`src/rtl/ucsbece154b_gshare_predictor.sv`:
```
// Gshare direction predictor with a direct-mapped, tagged branch target buffer.
//
// Fetch side (combinational, zero latency):
//   pc_i              fetch PC being predicted
//   BranchTaken_o     redirect fetch to BTBtarget_o
//   BTBtarget_o       predicted target, 0 on BTB miss
//   PHTreadaddress_o  PHT index used for this prediction (pc bits XOR history)
// Execute side (sampled on posedge clk):
//   BTBwe_i, BTBwritepc_i, BTBwritedata_i, BTBwritejump_i   BTB fill/overwrite
//   PHTwe_i, PHTwriteaddress_i, PHTincrement_i               PHT + history training
//   GHRreset_i                                               clear history (wins over PHTwe_i)
// Clocking: clk, synchronous active-high reset.
module ucsbece154b_gshare_predictor #(
   parameter int unsigned NUM_BTB_ENTRIES = 32,
   parameter int unsigned NUM_GHR_BITS    = 5
) (
   input  logic                    clk,
   input  logic                    reset,
   input  logic [31:0]             pc_i,
   output logic                    BranchTaken_o,
   output logic [31:0]             BTBtarget_o,
   output logic [NUM_GHR_BITS-1:0] PHTreadaddress_o,
   input  logic                    BTBwe_i,
   input  logic [31:0]             BTBwritepc_i,
   input  logic [31:0]             BTBwritedata_i,
   input  logic                    BTBwritejump_i,
   input  logic                    PHTwe_i,
   input  logic [NUM_GHR_BITS-1:0] PHTwriteaddress_i,
   input  logic                    PHTincrement_i,
   input  logic                    GHRreset_i
);

   localparam int unsigned Idx        = $clog2(NUM_BTB_ENTRIES);
   localparam int unsigned TagW       = 30 - Idx;
   localparam int unsigned PhtEntries = 1 << NUM_GHR_BITS;

   logic [NUM_BTB_ENTRIES-1:0] btb_valid_q;
   logic [NUM_BTB_ENTRIES-1:0] btb_jump_q;
   logic [TagW-1:0]            btb_tag_q    [NUM_BTB_ENTRIES];
   logic [31:0]                btb_target_q [NUM_BTB_ENTRIES];
   logic [1:0]                 pht_q        [PhtEntries];
   logic [NUM_GHR_BITS-1:0]    ghr_q, ghr_d;
   logic [1:0]                 pht_cnt, pht_cnt_d;

   logic [Idx-1:0]  rd_idx, wr_idx;
   logic [TagW-1:0] rd_tag, wr_tag;
   logic            btb_hit;

   // Byte-offset bits never participate in indexing or tagging.
   logic unused_pc_lsbs;
   assign unused_pc_lsbs = ^{pc_i[1:0], BTBwritepc_i[1:0]};

   assign rd_idx = pc_i[Idx+1:2];
   assign rd_tag = pc_i[31:Idx+2];
   assign wr_idx = BTBwritepc_i[Idx+1:2];
   assign wr_tag = BTBwritepc_i[31:Idx+2];

   // Lookup: purely combinational on current state, so a same-cycle write is not bypassed.
   always_comb begin
      PHTreadaddress_o = pc_i[NUM_GHR_BITS+1:2] ^ ghr_q;
      btb_hit          = btb_valid_q[rd_idx] && (btb_tag_q[rd_idx] == rd_tag);
      BranchTaken_o    = btb_hit && (btb_jump_q[rd_idx] || pht_q[PHTreadaddress_o][1]);
      BTBtarget_o      = btb_hit ? btb_target_q[rd_idx] : 32'b0;
   end

   // Saturating 2-bit counter step for the trained PHT entry.
   always_comb begin
      pht_cnt   = pht_q[PHTwriteaddress_i];
      pht_cnt_d = pht_cnt;
      if (PHTincrement_i) begin
         if (pht_cnt != 2'b11) pht_cnt_d = pht_cnt + 2'b01;
      end else begin
         if (pht_cnt != 2'b00) pht_cnt_d = pht_cnt - 2'b01;
      end
   end

   // History only advances on resolution; a mispredict clear takes priority.
   always_comb begin
      ghr_d = ghr_q;
      if (GHRreset_i) begin
         ghr_d = '0;
      end else if (PHTwe_i) begin
         ghr_d = {ghr_q[NUM_GHR_BITS-2:0], PHTincrement_i};
      end
   end

   always_ff @(posedge clk) begin
      if (reset) begin
         btb_valid_q <= '0;
         for (int i = 0; i < PhtEntries; i++) pht_q[i] <= 2'b01;
         ghr_q <= '0;
      end else begin
         if (BTBwe_i) begin
            btb_valid_q[wr_idx]  <= 1'b1;
            btb_jump_q[wr_idx]   <= BTBwritejump_i;
            btb_tag_q[wr_idx]    <= wr_tag;
            btb_target_q[wr_idx] <= BTBwritedata_i;
         end
         if (PHTwe_i) pht_q[PHTwriteaddress_i] <= pht_cnt_d;
         ghr_q <= ghr_d;
      end
   end

endmodule

```
`config.mk`:
```
export PLATFORM = ihp-sg13g2
export DESIGN_NAME = ucsbece154b_gshare_predictor
export DESIGN_NICKNAME = d
export VERILOG_FILES = /design/src/rtl/ucsbece154b_gshare_predictor.sv
export SDC_FILE = /design/constraint.sdc
export NUM_CORES = 2
export LEC_CHECK = 0
export BUFFER_PORTS_ARGS = -buffer_cell sg13g2_buf_2
export CAP_MARGIN = 20
export CORE_ASPECT_RATIO = 1.25
export CORE_UTILIZATION = 45
export DETAILED_ROUTE_END_ITERATION = 10
export HOLD_SLACK_MARGIN = 0.12
export PLACE_DENSITY = 0.71
export SETUP_SLACK_MARGIN = 0.2
export SLEW_MARGIN = 20
export SYNTH_ARGS = -nofsm -noshare
export SYNTH_HDL_FRONTEND = slang
export SYNTH_SLANG_ARGS = --single-unit
```
`constraint.sdc`:
```
create_clock -name clk -period 2.39 [get_ports clk]
set_clock_uncertainty 0.05 [all_clocks]
set_input_delay 0.478 -clock clk [delete_from_list [all_inputs] [get_ports clk]]
set_output_delay 0.478 -clock clk [all_outputs]
set_load 0.01 [all_outputs]
```
* After elaboration in Yosys (flattened, before gate mapping) *
Memory sizes are Yosys's and may differ from the RTL's.
Cells that the tools add are included.

word-level totals
  register bits = 69
  RAM bits = 1888
  input port bits = 108
  output and inout bits = 38
  logic and storage cells = 46
  memories = 3

memories
  memory        words  width  rd ports  clocked after memory_dff  write ports  RTL line  text
  btb_target_q  32     32     1         0                         1            40        logic [31:0] btb_target_q [NUM_BTB_ENTRIES];
  btb_tag_q     32     25     1         0                         1            39        logic [TagW-1:0] btb_tag_q [NUM_BTB_ENTRIES];
  pht_q         32     2      2         0                         32           41        logic [1:0] pht_q [PhtEntries];

cells by class
  add/sub/neg operators = 2
  order comparisons = 3
  equality and inequality tests = 2
  mux-type cells = 22
  bitwise operators = 3
  reduce and logical (&&, ||, !) cells = 8

operator list
  kind                                                                    count
  32-bit bitwise mux                                                      1
  32-bit two-way mux                                                      1
  32-bit bitwise OR                                                       1
  25-bit == test                                                          1
  5-bit by 6-bit < comparator with 1-bit output (second input constant)   2
  1-bit two-way mux                                                       12
  1-bit binary-select mux with 5-bit select                               2
  2-bit two-way mux                                                       4
  1-bit demux with 5-bit select                                           1
  5-bit by 1-bit >= comparator with 1-bit output (second input constant)  1
  5-bit two-way mux                                                       1
  5-bit bitwise XOR                                                       1
  2-bit OR reduction                                                      2
  1-bit logical AND                                                       3
  2-bit by 1-bit adder with 2-bit output (second input constant)          1
  2-bit != test (second input constant)                                   1
  2-bit AND reduction                                                     1
  2-bit nonzero test                                                      1
  2-bit by 1-bit subtractor with 2-bit output (second input constant)     1
  1-bit logical OR                                                        1
  1-bit NOT                                                               1

* Depth between registers and ports, before layout *
  depth after elaboration = 5
  mapped depth = 15

* Least setup slack after synthesis *
Ideal clock, no wire load.

  path kind = in2out
  start = input port pc_i[4]
  end = output port BTBtarget_o[26]
  data arrival time = 2.054 ns
  setup slack = -0.192 ns
  cell stages on the path = 13
  cell sequence = buf_8 -> buf_16 -> buf_16 -> mux4_1 -> mux4_1 -> a221oi_1 -> xor2_1 -> o21ai_1 -> or4_1 -> or4_1 -> buf_8 -> buf_16 -> a21oi_2

between the ends
  word-level cells in the longest chain between the ends = 4
  elaborated cells between the ends (all ways) = 7

RTL lines
  element                                                                          RTL line  text
  from (decl)                                                                      19        input logic [31:0] pc_i,
  memory 32 x 25 bit or 1-bit binary-select mux with 5-bit select (tied branches)  -
  25-bit == test or 1-bit two-way mux (tied branches)                              61        btb_hit = btb_valid_q[rd_idx] && (btb_tag_q[rd_idx] == rd_tag);
  1-bit logical AND                                                                61
  32-bit two-way mux (*)                                                           63        BTBtarget_o = btb_hit ? btb_target_q[rd_idx] : 32'b0;
  to (decl)                                                                        21        output logic [31:0] BTBtarget_o,

Every way passes the cells marked *; elsewhere a longest branch is shown, timed or not. The select of a mux whose other input is x is not followed.

* Worst setup path in the final report *
  start = input port pc_i[6]
  end = output port BTBtarget_o[18]

Same word-level chain as after synthesis.

==> flow_summary.yaml <==
worst_setup_path:
  cp-end-kind: "primary output"
  reg2regPathDepth: 8
  crit_type: "in -> out"
  r2r-start: "pht_q[6][0]"
  path_cells: "buf_2 > buf_4 > nand2b_1 > buf_1 > nor3_1 > or4_1 > a221oi_1 > xor2_1 > nor4_2 > nand3_1 > or4_1 > buf_8 > buf_1 > buf_8 > buf_8 > a21oi_2 > buf_2"
  crit_arrival_ns: 2.88
  critical_path.max_stage_delay_ns: 0.32
  crit_family: "simple AND/OR/NAND/NOR gates"
  reg2reg_slack_ns: 0.82
  startpoint: "pc_i[6]"
  crit_path_end: "BTBtarget_o[18]"
  crit_cells: 17
  crit_path_top_delay_cell: "or4_1"
  cp-start-kind: "input port"
  crit_fanout: 8
  crit_top_cell: "buf_8"
  required_ns: 1.86
  r2r-end: "pht_q[14][0]"
  path_buf_inv: 8
clock_tree:
  clkSinkCount: 1957
  root_buffer: "buf_16"
  cts_buffer_depth: 4
  clkTransAtPathRegs_ns: 0.02
  cts_max_level: 6
  cts_buffers: 326
  clock_latency_ns: 0.45
  cts_tree: "built"
logic_synthesis:
  netlist_instances: 5986
  synth_area_um2: 168000
  ys_seq_area_share_pct: 57.2
  synthTopCellsByArea: "dfrbpq_1 57%, mux2_1 21%, mux4_1 12%"
  ys_warn_count: 1
  synth_top_area_cell: "dfrbpq_1"
  synth_ff_type: "dfrbpq_1"
  syn_avg_cell_area_um2: 28.0
  yosysUniqueCellTypes: 39
  ys_ff_latch: 1957
  synth_top_area_share_pct: 57.2
pwr:
  intPower_mw: 74.9
  p_leak_nw: 11800
  power.switching_mw: 14.6
  power.share.combinational_pct: 8.3
  max-vdd-ir-drop_v: 0.00902
  clkPwrFrac_pct: 34.5
  powerDensity_nw_per_um2: 426
  swShare_pct: 16.3
  seqPwrFrac_pct: 57.2
finish:
  areaGrowthSynthToFinish_pct: 25.2
  mostFrequentLayoutCells: "1957 x tiehi, 1956 x mux2_1, 1954 x dfrbpq_1, 1072 x buf_1, 550 x mux4_1"
  antenna_cells: 0
  final_cells: 9370
  fin_area_um2: 210000
  drive_gt1_share_pct: 11.3
  final_common_cell: "tiehi"
  nets: 9467
die:
  num_rows: 180
  die_area_um2: 417000
  start_util_pct: 45.2
  die_x_um: 581
  io_pins: 146
  die_h_um: 717
  tap_cells: 0
  coreArea_um2: 371000
worst_hold_path:
  worstHoldStart: "BTBwritedata_i[31]"
  hold_class: "in -> reg"
global_routing:
  antenna_found_initial: 8
  gr-total-overflow: 0
  grt_use_total_pct: 11.1
  first_global_vias: 61782
  grt_pass1_wl_um: 526000
  grt_max_degree: 17
place:
  dpl_cell_area_um2: 193000
  dpl_worst_slack_ns: -1.42
  io_buffer_count: 141
  place_inst: 8958
  finalWeightedCongestion: 0.483
  dp_hpwl_um: 271000
timing:
  fmax_mhz: 293
  final.min_clock_period_ns: 3.41
  rsz0062_at_grt: "true"
  slew_headroom_pct: 79.0
  setup_viol: 33
  worst_slack_ns: -1.02
  drv_slew: 0
  period_share_pct: 143
  hold_viol: 0
  tightestPinTransition_ns: 0.526
  drv_fanout: 1
route:
  wire_per_inst_um: 38.9
  wl_metal4_um: 7850
  metal2Wirelength_um: 195000
  antenna_left: 0
  via_per_inst: 6.10
  drt_iter0_drc: 2903
  dr.pass1.iters: 5
  vias: 57162
  wirelength_um: 365000
  drc: 0
  wl_metal3_um: 161000
outcome:
  violations: "fanout limit, setup timing"
  outcome: "complete, but fails checks"
job:
  drv_cap: 0
==> through the flow <==
stage | setup TNS [ns] | hold slack (ns) | util (%) | total power, mW
after floorplan | -5.97 | 0.218 | - | 56.3
after global placement | -38.73 | 0.230 | 52.0 | 58.4
after detailed placement | -44.29 | 0.235 | 52.0 | 58.7
after CTS | -33.60 | 0.124 | 56.5 | 89.5
after global routing | -37.45 | 0.124 | 56.6 | 91.6
final | -32.03 | 0.243 | 56.6 | 89.5
==> logic make-up after synthesis <==
kind of cell	share of synthesized area, %
compound gates	1.29
xor+xnor	0.268
buf+inv	4.73
flops	57.2
mux	33.7
other cells	0.00433
simple gates	2.83
==> power by group through the flow <==
stage	Sequential [mW]	Combinational (mW)	Clock, mW
final	51.2	7.44	30.9
after global routing	51.5	8.01	32.1
after global placement	51.4	7.03	0
after CTS	51.2	7.37	30.9
after detailed placement	51.5	7.17	0
after floorplan	50.9	5.38	0
==> sequential cells by signal, summed over array words and instances, names as in the netlist <==
name,cells
btb_target_q,1024
btb_tag_q,800
pht_q,64
btb_jump_q,32
btb_valid_q,32
ghr_q,5
==> metal layers <==
layer | track usage, % | vias up | share of wire (%)
Metal5 | 0 | - | 0.054
Metal4 | 0.215 | 19 | 2.2
Metal3 | 17.9 | 943 | 44
Metal2 | 26.9 | 27307 | 54
Metal1 | - | 28893 | -
==> cell type report <==
| cell class | instances | area, um2 |
|---|---|---|
| tie cells | 1957 | 14200 |
| repair buffers | 1793 | 20500 |
| clock buffers | 337 | 15300 |
| fillers | 17782 | 161000 |
| clock inverters | 2 | 12.7 |
| flip-flops and latches | 1957 | 95900 |
| inverters | 16 | 109 |
| multi-input cells | 3308 | 63900 |
==> synth_stat cells (3+ instances only) <==
cell and number:
dfrbpq_1 1957, nor2_2 8, a21oi_1 37, or3_1 5, nand3b_1 9, buf_8 65, xnor2_1 14, nor4_2 5
nor4_1 8, buf_1 324, xor2_1 17, o21ai_1 115, nor3_1 37, or4_1 5, nand2b_1 97, mux4_1 550
mux2_1 1959, a221oi_1 8, nand4_1 7, nand3_1 18, buf_2 213, a21o_1 3, buf_16 17, a21oi_2 23
nand2_1 142, a22oi_1 28, and2_1 21, or2_1 7, and4_1 5, nor2_1 143, inv_1 12, buf_4 85
and3_1 3, nor2b_1 32
==> how the worst min path moves through the flow <==
stage                           end  depth (start not counted)
5_1_grt        btb_target_q[18][31]                          2
6_report       btb_target_q[18][31]                          2
3_3_place_gp        btb_valid_q[31]                          2
4_1_cts             btb_tag_q[4][8]                          2
3_5_place_dp        btb_valid_q[20]                          2
2_1_floorplan       btb_valid_q[25]                          2
==> what timing repair did <==
action                                 4_1_cts  5_1_grt
setup buffers                               13        8
pin swaps                                   19        4
resized for setup                           68       15
hold buffers                                52        0
setup endpoints to repair                   36       34
endpoints found under the hold margin      188        0
(Power assumes the default switching activity.)
